File: config.mk
export PLATFORM = ihp-sg13g2
export DESIGN_NAME = ex_operand_stage
export DESIGN_NICKNAME = d
export VERILOG_FILES = /design/src/rtl/ex_operand_stage.sv
export SDC_FILE = /design/constraint.sdc
export NUM_CORES = 1
export LEC_CHECK = 0
export BUFFER_PORTS_ARGS = -buffer_cell sg13g2_buf_1
export CORE_ASPECT_RATIO = 0.5
export CORE_MARGIN = 30
export CORE_UTILIZATION = 54
export DETAILED_ROUTE_END_ITERATION = 12
export PLACE_DENSITY_LB_ADDON = 0.08
export SLEW_MARGIN = 20
export SYNTH_ARGS = -nofsm -noshare
export SYNTH_HDL_FRONTEND = slang
export SYNTH_SLANG_ARGS = --single-unit
File: constraint.sdc
create_clock -name clk -period 2.1 [get_ports clk]
set_input_delay 0.105 -clock clk [delete_from_list [all_inputs] [get_ports clk]]
set_output_delay 0.105 -clock clk [all_outputs]
set_load 0.03 [all_outputs]
File: src/rtl/ex_operand_stage.sv
// EX-stage operand register: captures decode fields, resolves EX/MEM and MEM/WB
// forwarding for rs/rt, and detects load-use hazards that require a one-cycle stall.
module ex_operand_stage #(
    parameter int LEN_DATA = 16,
    parameter int LEN_REG  = 5
) (
    input  logic                clk,
    input  logic                rst_n,
    input  logic                id_valid,
    input  logic                id_alu_src,
    input  logic                id_reg_write,
    input  logic                id_mem_read,
    input  logic                id_mem_write,
    input  logic [LEN_REG-1:0]  id_rs,
    input  logic [LEN_REG-1:0]  id_rt,
    input  logic [LEN_REG-1:0]  id_rd,
    input  logic [LEN_DATA-1:0] id_rs_data,
    input  logic [LEN_DATA-1:0] id_rt_data,
    input  logic [LEN_DATA-1:0] id_imm,
    input  logic [2:0]          id_alu_op,
    input  logic                flush,
    input  logic                exmem_reg_write,
    input  logic [LEN_REG-1:0]  exmem_rd,
    input  logic [LEN_DATA-1:0] exmem_result,
    input  logic                memwb_reg_write,
    input  logic [LEN_REG-1:0]  memwb_rd,
    input  logic [LEN_DATA-1:0] memwb_result,
    output logic [LEN_DATA-1:0] ex_A,
    output logic [LEN_DATA-1:0] ex_B,
    output logic [LEN_DATA-1:0] ex_store_data,
    output logic [2:0]          ex_sig_op,
    output logic [LEN_REG-1:0]  ex_rd,
    output logic                ex_valid,
    output logic                ex_reg_write,
    output logic                ex_mem_read,
    output logic                ex_mem_write,
    output logic                stall
);

    logic                valid_q,     valid_d;
    logic                alu_src_q,   alu_src_d;
    logic                reg_write_q, reg_write_d;
    logic                mem_read_q,  mem_read_d;
    logic                mem_write_q, mem_write_d;
    logic [LEN_REG-1:0]  rs_q,        rs_d;
    logic [LEN_REG-1:0]  rt_q,        rt_d;
    logic [LEN_REG-1:0]  rd_q,        rd_d;
    logic [LEN_DATA-1:0] rs_data_q,   rs_data_d;
    logic [LEN_DATA-1:0] rt_data_q,   rt_data_d;
    logic [LEN_DATA-1:0] imm_q,       imm_d;
    logic [2:0]          alu_op_q,    alu_op_d;

    logic                bubble;
    logic [LEN_DATA-1:0] fwd_rs;
    logic [LEN_DATA-1:0] fwd_rt;

    // A load in EX whose destination feeds the instruction in ID cannot be forwarded in time.
    assign stall = id_valid && valid_q && mem_read_q && reg_write_q
                   && (rd_q != '0) && ((rd_q == id_rs) || (rd_q == id_rt));

    assign bubble = flush || stall;

    always_comb begin
        valid_d     = id_valid;
        alu_src_d   = id_alu_src;
        reg_write_d = id_reg_write;
        mem_read_d  = id_mem_read;
        mem_write_d = id_mem_write;
        rs_d        = id_rs;
        rt_d        = id_rt;
        rd_d        = id_rd;
        rs_data_d   = id_rs_data;
        rt_data_d   = id_rt_data;
        imm_d       = id_imm;
        alu_op_d    = id_alu_op;
        if (bubble) begin
            valid_d     = 1'b0;
            alu_src_d   = 1'b0;
            reg_write_d = 1'b0;
            mem_read_d  = 1'b0;
            mem_write_d = 1'b0;
            rs_d        = '0;
            rt_d        = '0;
            rd_d        = '0;
            rs_data_d   = '0;
            rt_data_d   = '0;
            imm_d       = '0;
            alu_op_d    = '0;
        end
    end

    always_ff @(posedge clk or negedge rst_n) begin
        if (!rst_n) begin
            valid_q     <= 1'b0;
            alu_src_q   <= 1'b0;
            reg_write_q <= 1'b0;
            mem_read_q  <= 1'b0;
            mem_write_q <= 1'b0;
            rs_q        <= '0;
            rt_q        <= '0;
            rd_q        <= '0;
            rs_data_q   <= '0;
            rt_data_q   <= '0;
            imm_q       <= '0;
            alu_op_q    <= '0;
        end else begin
            valid_q     <= valid_d;
            alu_src_q   <= alu_src_d;
            reg_write_q <= reg_write_d;
            mem_read_q  <= mem_read_d;
            mem_write_q <= mem_write_d;
            rs_q        <= rs_d;
            rt_q        <= rt_d;
            rd_q        <= rd_d;
            rs_data_q   <= rs_data_d;
            rt_data_q   <= rt_data_d;
            imm_q       <= imm_d;
            alu_op_q    <= alu_op_d;
        end
    end

    // The younger EX/MEM result wins; register 0 is hardwired and never forwarded.
    always_comb begin
        fwd_rs = rs_data_q;
        if (exmem_reg_write && (exmem_rd != '0) && (exmem_rd == rs_q)) begin
            fwd_rs = exmem_result;
        end else if (memwb_reg_write && (memwb_rd != '0) && (memwb_rd == rs_q)) begin
            fwd_rs = memwb_result;
        end
    end

    always_comb begin
        fwd_rt = rt_data_q;
        if (exmem_reg_write && (exmem_rd != '0) && (exmem_rd == rt_q)) begin
            fwd_rt = exmem_result;
        end else if (memwb_reg_write && (memwb_rd != '0) && (memwb_rd == rt_q)) begin
            fwd_rt = memwb_result;
        end
    end

    assign ex_A          = fwd_rs;
    assign ex_B          = alu_src_q ? imm_q : fwd_rt;
    assign ex_store_data = fwd_rt;
    assign ex_sig_op     = alu_op_q;
    assign ex_rd         = rd_q;
    assign ex_valid      = valid_q;
    assign ex_reg_write  = reg_write_q;
    assign ex_mem_read   = mem_read_q;
    assign ex_mem_write  = mem_write_q;

endmodule
==> flow_summary.ini, run 1 <==
[floorplan]
start_util = 0.555
die_h_um = 141
rows = 21
io_pins = 179
die-width_um = 223
taps = 0
design.die.area_mm2 = 0.0315
coreArea_mm2 = 0.0129

[place]
place_area_mm2 = 0.00857
io_buffers = 178
dpl_worst_slack_ns = 0.397
dp_cells = 648
dp_hpwl_mm = 16.2
routabilityCongestion = 0.615

[synth]
synth-simple-area-share = 0.159
synth.area.top_cells = dfrbpq_1 49%, mux2_1 8.4%, nor2_1 7.5%, inv_1 7.1%, o21ai_1 4.1%
yosys.area.top_type_share = 0.487
synth_comb_area_leader = simple AND/OR/NAND/NOR gates
syn-instance-count = 449
synth_warnings = 1
yosysSeqAreaShare = 0.487
yosysTopAreaCell = dfrbpq_1
synth_xor_area_frac = 0.0569
synth_flop_cell = dfrbpq_1
synth.distinct_cells = 26
muxShareOfSynthArea = 0.0838
synth-seq-cells = 71
synth_compound_area_frac = 0.103
syn-mean-instance-area_um2 = 15.9
synth_area_mm2 = 0.00714
synth.net_count = 567

[final_layout]
final_nets = 856
layout_commonest_cell = buf_1
drive_gt1_frac = 0.0416
final_core_util = 0.817
fill_cells = 489
final_cell_count_no_fill = 745
synthToLayoutAreaGrowth_pct = 47.3
final_area_mm2 = 0.0105
num_antenna_cells = 0
final_cell_mix = 218 x buf_1, 102 x inv_1, 74 x nor2_1

[routing]
via_per_inst = 5.45
wl_metal4_mm = 1.03
routed_wirelength_mm = 21.0
wl_per_cell_um = 28.2
via_count = 4063
remaining_drc_errors = 0
dr.pass1.iters = 4
wl_metal2_mm = 11.9
ant_nets = 0
wl_metal3_mm = 8.13
drt_iter0_markers = 289

[critical_path]
critPathKind = reg2out
crit_fanout = 8
timing.rr.end = ex_mem_write
required_ns = 2.00
end_kind = output port
worstReg2RegStart = ex_rd[1]
r2r_cells = 7
arrival_ns = 1.85
r2r_slack_ns = 0.35
start_kind = flip-flop

[global_route]
track_usage = 0.0889
grt_max_degree = 17
use_metal4 = 0.00169
grtUsagemetal2 = 0.246
grt_first_pass_wirelength_mm = 30.6
grt_pass1_vias = 4049
grt_util_metal3 = 0.122
grt_busiest_layer = Metal2
overflow = 0
antenna_found_initial = 0

[timing]
setup_violations = 0
maxSlewHeadroom = 0.730
skew_ns = 0.00397
fmax_mhz = 510
max_slew.worst_pin.slew_ns = 0.678
fin_crit_sh = 0.933
rsz0062_at_grt = no
holdWs_ns = 0.147
drv_slew = 0
hold_viol = 0
drv_fanout = 1
fin_ws_ns = 0.141
tns_ns = 0
fin_crit_ns = 1.96

[clock_tree]
cts_tree = built
cts_sinks = 71
clock_tree.htree_level_count = 4
clkLatencyLatePin_ns = 0.29
cts_setup_buffers = 0
clock_path_buffers = 2
clk_pin_slew_worst_paths_ns = 0.03
cts_root_buffer = buf_8
numCtsBuffers = 17

[flow_run]
cap_violations = 0

[run_status]
violations = fanout limit
status = finished with violations

[pwr]
power_density_mw_per_mm2 = 383
peakVddDrop_v = 0.00969
total_power_mw = 4.03
p_leak_nw = 238

[worst_hold_path]
min_path_type = in2async
area by class of cell:
type | instances | area, µm² | share of cell area
multi-input combinational | 258 | 2870 | 0.273
timing repair buffer | 297 | 2870 | 0.273
clock buffer | 17 | 749 | 0.0712
inverter | 93 | 506 | 0.0481
clock inverter | 9 | 49.0 | 0.00465
sequential | 71 | 3480 | 0.330
worst max-delay path, cell delays in order, from the launching register on:
cell	delay, ns
dfrbpq_1	0.19
or2_1	0.11
a221oi_1	0.26
and2_1	0.23
buf_1	0.17
buf_1	0.19
a221oi_1	0.09
o21ai_1	0.13
buf_1	0.18
metal layers:
layer   share of wire  vias to the layer above
Metal5              0                        -
Metal4          0.049                        0
Metal3           0.39                      165
Metal2           0.56                     1808
Metal1              -                     2090
cell usage after synthesis, types with 3 or more instances:
cell,instances
inv_1,93
nor2_1,74
dfrbpq_1,71
mux2_1,33
o21ai_1,32
nand2_1,21
xor2_1,20
a221oi_1,18
and4_1,17
a21oi_1,15
buf_1,14
xnor2_1,8
buf_2,6
buf_4,4
a22oi_1,3
buf_8,3
nand2_2,3
nor4_2,3
cell families after synthesis:
logic type | count (synthesis)
AO/OA/AOI/OAI | 69
XOR/XNOR | 28
buffers and inverters | 120
AND/OR/NAND/NOR | 128
multiplexers | 33
flip-flops | 71
state kept, by name, summed over array words and instances, names as in the netlist:
signal	count
alu_src_q	1
ex_mem_read	1
ex_mem_write	1
ex_rd	5
ex_reg_write	1
ex_sig_op	3
ex_valid	1
imm_q	16
rs_data_q	16
rs_q	5
rt_data_q	16
rt_q	5
timing repair:
action,4_1_cts,5_1_grt
hold buffers,71,0
endpoints found under the hold margin,71,0
resized for setup,0,0
power by group:
group          total, mW  internal [mW]  switching [mW]
clock network       1.62           1.15           0.466
logic              0.496          0.224           0.272
registers           1.91           1.89          0.0191
worst max-delay path by stage:
stage | start | end | slack (ns) | cells past startpoint
finish | rt_q[3] | ex_B[10] | 0.14 | 8
global route | rt_q[3] | ex_B[10] | 0.01 | 8
CTS | rt_q[3] | ex_B[10] | 0.16 | 8
detailed placement | ex_rd[4] | ex_mem_write | 0.40 | 7
global placement | ex_rd[4] | ex_sig_op[1] | 0.42 | 7
floorplan | rt_q[0] | ex_B[10] | 0.84 | 7
No activity file was read; power rests on OpenSTA's default activity.
==> run 2: changes to the inputs <==
--- a/config.mk
+++ b/config.mk
@@ -5,10 +5,11 @@
 export SDC_FILE = /design/constraint.sdc
 export NUM_CORES = 1
 export LEC_CHECK = 0
+export ABC_AREA = 1
 export BUFFER_PORTS_ARGS = -buffer_cell sg13g2_buf_1
 export CORE_ASPECT_RATIO = 0.5
 export CORE_MARGIN = 30
-export CORE_UTILIZATION = 54
+export CORE_UTILIZATION = 53
 export DETAILED_ROUTE_END_ITERATION = 12
 export PLACE_DENSITY_LB_ADDON = 0.08
 export SLEW_MARGIN = 20
==> flow_summary.ini, run 2 <==
[place]
dpl_worst_slack_ns = 0.589
place_area_mm2 = 0.00824
io_buffers = 178
dp_hpwl_mm = 15.7
dp_cells = 646
routabilityCongestion = 0.594

[final_layout]
final_core_util = 0.801
synthToLayoutAreaGrowth_pct = 49.1
drive_gt1_frac = 0.0444
final_cell_count_no_fill = 743
final_cell_mix = 224 x buf_1, 85 x nor2b_1, 79 x nand2_1
final_nets = 854
layout_commonest_cell = buf_1
final_area_mm2 = 0.0102
num_antenna_cells = 0
top_regs = imm_q (16), rs_data_q (16), rt_data_q (16)

[critical_path]
critPathKind = reg2out
start_kind = flip-flop
required_ns = 2.00
crit_fanout = 8
end_kind = output port
arrival_ns = 1.67

[timing]
maxSlewHeadroom = 0.870
fin_crit_sh = 0.845
fin_crit_ns = 1.77
fin_ws_ns = 0.327
drv_fanout = 1
holdWs_ns = 0.133
hold_viol = 0
skew_ns = 0.0101
max_slew.worst_pin.slew_ns = 0.327
drv_slew = 0
setup_violations = 0
fmax_mhz = 564
tns_ns = 0
rsz0062_at_grt = no

[synth]
synth_warnings = 1
syn-mean-instance-area_um2 = 15.4
synth.net_count = 563
synth.most_common_cell = nor2b_1
synth_flop_cell = dfrbpq_1
synth_commonest_cells = 85 x nor2b_1, 79 x nand2_1, 71 x dfrbpq_1, 51 x nand3_1, 24 x inv_1
synth-seq-cells = 71
synth_area_mm2 = 0.00684
yosysSeqAreaShare = 0.509
synth.distinct_cells = 24
syn-instance-count = 445
yosys.area.top_type_share = 0.509
yosysTopAreaCell = dfrbpq_1
synth.area.top_cells = dfrbpq_1 51%, nor2b_1 11%, nand2_1 8.4%, nand3_1 6.8%, xnor2_1 3.4%

[floorplan]
die-width_um = 221
design.die.area_mm2 = 0.0310
rows = 21
die_h_um = 140
start_util = 0.537
io_pins = 179
taps = 0
coreArea_mm2 = 0.0127

[global_route]
track_usage = 0.0878
grt_pass1_vias = 3913
grt_max_degree = 17
grt_first_pass_wirelength_mm = 29.6
overflow = 0
antenna_found_initial = 0

[pwr]
power_density_mw_per_mm2 = 395
peakVddDrop_v = 0.0102
total_power_mw = 4.02
p_leak_nw = 250

[routing]
wl_metal3_mm = 8.12
drt_iter0_markers = 239
ant_nets = 0
remaining_drc_errors = 0
via_per_inst = 5.33
routed_wirelength_mm = 20.3
dr.pass1.iters = 5
wl_per_cell_um = 27.4
wl_metal4_mm = 1.02
wl_metal2_mm = 11.2
via_count = 3961

[run_status]
violations = fanout limit
status = finished with violations

[clock_tree]
clock_path_buffers = 2
cts_tree = built
clk_pin_slew_worst_paths_ns = 0.03
clock_tree.htree_level_count = 4
cts_setup_buffers = 0
cts-resized-gates = 0
clkLatencyLatePin_ns = 0.30
cts_sinks = 71
cts_hold_buf = 71
numCtsBuffers = 17
cts_root_buffer = buf_8

[worst_hold_path]
min_path_type = in2async

[flow_run]
cap_violations = 0
run 2: changes by cell type in the layout (fill, tap and decap cells not counted), moves of 15 or more:
cell and change:
a221oi_1 -18, nand3_1 +50, nand2_1 +58, nor2b_1 +85
and2_1 +15, mux2_1 -33, and4_1 -17, o21ai_1 -30
inv_1 -69, nor2_1 -52
run 2: logic make-up (layout without fill, tap and decap cells):
| group | after synthesis | after routing | synth area share |
|---|---|---|---|
| xor+xnor | 27 | 27 | 0.0573 |
| compound gates | 22 | 22 | 0.0344 |
| simple gates | 277 | 277 | 0.346 |
| flops | 71 | 71 | 0.509 |
| buf+inv | 48 | 346 | 0.0536 |
run 2: where the power goes:
part | total (mW) | switching, mW | internal (mW)
sequential | 1.91 | 0.0201 | 1.89
clock | 1.63 | 0.477 | 1.15
combinational | 0.482 | 0.255 | 0.226
run 2: per-layer routing:
metal / GRT usage / vias up / part of all wire
Metal1: - / 2064 / -
Metal2: 0.231 / 1767 / 0.55
Metal3: 0.129 / 130 / 0.40
Metal4: 0.00255 / 0 / 0.050
Metal5: 0 / - / 0
run 2: path summary, 6_finish.rpt:
path / start / to / slack, ns / depth (start not counted)
worst max-delay path: rt_q[1] / ex_B[7] / 0.33 / 10
worst min-delay path: rst_n / ex_mem_write / 0.13 / 1
worst max register to register: ex_rd[0] / rt_q[3] / 0.50 / 8
worst min register to register: ex_rd[2] / ex_rd[0] / 0.75 / 5
max in group asynchronous: rst_n / imm_q[13] / 1.41 / 3
min in group clk: flush / ex_rd[0] / 0.18 / 3
run 2: area by class of cell:
cell class	count	area (µm²)
clock inverter	9	49.0
timing repair buffer	295	2790
sequential	71	3480
clock buffer	17	749
fill	514	2530
multi-input combinational	326	3000
inverter	25	142
run 2: critical path, stage by stage, from the launching register on:
cell      delay [ns]
dfrbpq_1        0.20
xnor2_1         0.10
nand3_1         0.11
nor2b_2         0.11
buf_1           0.18
buf_1           0.19
nand3_1         0.10
nand3_1         0.08
nand3_1         0.10
nand2_1         0.06
buf_1           0.15
==> run 3: changes to the inputs <==
--- a/config.mk
+++ b/config.mk
@@ -9,7 +9,7 @@
 export BUFFER_PORTS_ARGS = -buffer_cell sg13g2_buf_1
 export CORE_ASPECT_RATIO = 0.5
 export CORE_MARGIN = 30
-export CORE_UTILIZATION = 53
+export CORE_UTILIZATION = 49
 export DETAILED_ROUTE_END_ITERATION = 12
 export PLACE_DENSITY_LB_ADDON = 0.08
 export SLEW_MARGIN = 20
==> constraint.sdc (replaced) <==
create_clock -name clk -period 1.7 [get_ports clk]
set_input_delay 0.085 -clock clk [delete_from_list [all_inputs] [get_ports clk]]
set_output_delay 0.085 -clock clk [all_outputs]
set_load 0.03 [all_outputs]
==> flow_summary.ini, run 3 (synthesis results as in run 2) <==
[clock_tree]
cts_root_buffer = buf_8
clock_tree.htree_level_count = 4
cts_tree = built
clkLatencyLatePin_ns = 0.30
cts_sinks = 71
clock_path_buffers = 2
numCtsBuffers = 17
clk_pin_slew_worst_paths_ns = 0.03

[routing]
via_per_inst = 5.09
via_count = 3819
dr.pass1.iters = 4
remaining_drc_errors = 0
routed_wirelength_mm = 20.3
wl_per_cell_um = 27.1
drt_iter0_markers = 172
ant_nets = 0

[floorplan]
io_pins = 179
design.die.area_mm2 = 0.0326
coreArea_mm2 = 0.0139
taps = 0
start_util = 0.494
rows = 22
die_h_um = 144
die-width_um = 227

[timing]
maxSlewHeadroom = 0.889
holdWs_ns = 0.0438
skew_ns = 0.00638
fin_crit_ns = 1.59
drv_fanout = 1
setup_violations = 0
drv_slew = 0
fin_ws_ns = 0.111
max_slew.worst_pin.slew_ns = 0.277
hold_viol = 0
fin_crit_sh = 0.935
fmax_mhz = 629

[critical_path]
crit_buf_inv = 3
crit_fanout = 8
arrival_ns = 1.50
timing.rr.end = rt_data_q[5]
cp-startpoint = rt_q[1]
path_cells = xnor2_1 > nand2_2 > nor3_2 > nand2_2 > inv_4 > buf_2 > nand2_1 > and2_1 > buf_1
crit_slowest_cell = dfrbpq_1
path_delay_family = simple AND/OR/NAND/NOR gates
r2r_cells = 9
required_ns = 1.62
cp_common_cell = nand2_2
cp.depth = 9
end_kind = output port
cp-endpoint = ex_store_data[12]
worstReg2RegStart = ex_rd[4]
cp_slowest_stage_delay_ns = 0.20
critPathKind = reg2out
r2r_slack_ns = 0.28
start_kind = flip-flop

[final_layout]
final_area_mm2 = 0.0104
top_regs = imm_q (16), rs_data_q (16), rt_data_q (16)
final_core_util = 0.748
layout_commonest_cell = buf_1
drive_gt1_frac = 0.0973
fill_cells = 632
final_cell_mix = 194 x buf_1, 85 x nor2b_1, 77 x nand2_1
num_antenna_cells = 0
final_nets = 861
synthToLayoutAreaGrowth_pct = 51.5

[pwr]
p_leak_nw = 304
power_density_mw_per_mm2 = 480
peakVddDrop_v = 0.00940
total_power_mw = 4.97

[global_route]
overflow = 0
track_usage = 0.0824
grt_pass1_vias = 3941
antenna_found_initial = 0
grt_max_degree = 17
grt_first_pass_wirelength_mm = 29.2

[place]
place_area_mm2 = 0.00831
io_buffers = 178
dpl_worst_slack_ns = 0.274
dp_hpwl_mm = 15.8
routabilityCongestion = 0.613

[run_status]
violations = fanout limit
status = finished with violations

[worst_hold_path]
min_path_type = in2async

[flow_run]
cap_violations = 0
[run 3: changes by cell type in the layout (fill, tap and decap cells not counted)]
cell / delta
buf_2: +33
buf_1: -30
buf_4: +2
buf_8: +2
nand2_1: -2
nand2_2: +2
inv_1: -1
inv_2: +1
[run 3: how the worst min path moves through the flow]
stage | from | endpoint | slack (ns) | depth (start not counted)
2_1_floorplan | rst_n | alu_src_q | 0.18 | 0
3_3_place_gp | id_rd[4] | ex_rd[4] | 0.23 | 2
3_5_place_dp | id_imm[3] | imm_q[3] | 0.23 | 2
4_1_cts | rst_n | imm_q[15] | 0.05 | 1
5_1_grt | rst_n | imm_q[15] | 0.06 | 1
6_report | rst_n | imm_q[15] | 0.04 | 1
[run 3: through the flow]
| step | setup TNS, ns | instances |
|---|---|---|
| floorplan | 0 | 445 |
| global placement | 0 | 648 |
| detailed placement | 0 | 648 |
| CTS | 0 | 745 |
| global route | -0.0690 | 750 |
| finish | 0 | 750 |
[run 3: per-layer routing]
layer | global-route usage | routed length [µm] | vias up
Metal1 | - | - | 2077
Metal5 | 0 | 0 | -
Metal3 | 0.118 | 8000 | 71
Metal2 | 0.225 | 11900 | 1671
Metal4 | 0.00112 | 469 | 0
[run 3: power breakdown]
group	switching [mW]	total [mW]	internal, mW
Sequential	0.0246	2.36	2.34
Clock	0.576	2.00	1.42
Combinational	0.317	0.611	0.294
[run 3: cell type report]
cell class / instances / area (µm²) / area share
Clock buffer: 17 / 749 / 0.0723
Clock inverter: 9 / 49.0 / 0.00473
Inverter: 25 / 143 / 0.0138
Multi-Input combinational cell: 326 / 3000 / 0.290
Sequential cell: 71 / 3480 / 0.336
Timing Repair Buffer: 302 / 2940 / 0.284
[run 3: repair_timing]
action,4_1_cts,5_1_grt
pin swaps,0,2
hold buffers,71,0
endpoints found under the hold margin,71,0
setup buffers,0,5
setup endpoints to repair,12,37
gates resized for setup,3,29
[run 3: worst register-to-register path, stage by stage, from the launching register on]
cell      delay [ns]
dfrbpq_1        0.22
inv_1           0.08
nand2_1         0.04
nand3_1         0.11
nor4_1          0.15
o21ai_1         0.12
nand2b_1        0.19
buf_2           0.19
buf_2           0.15
nor2b_1         0.05
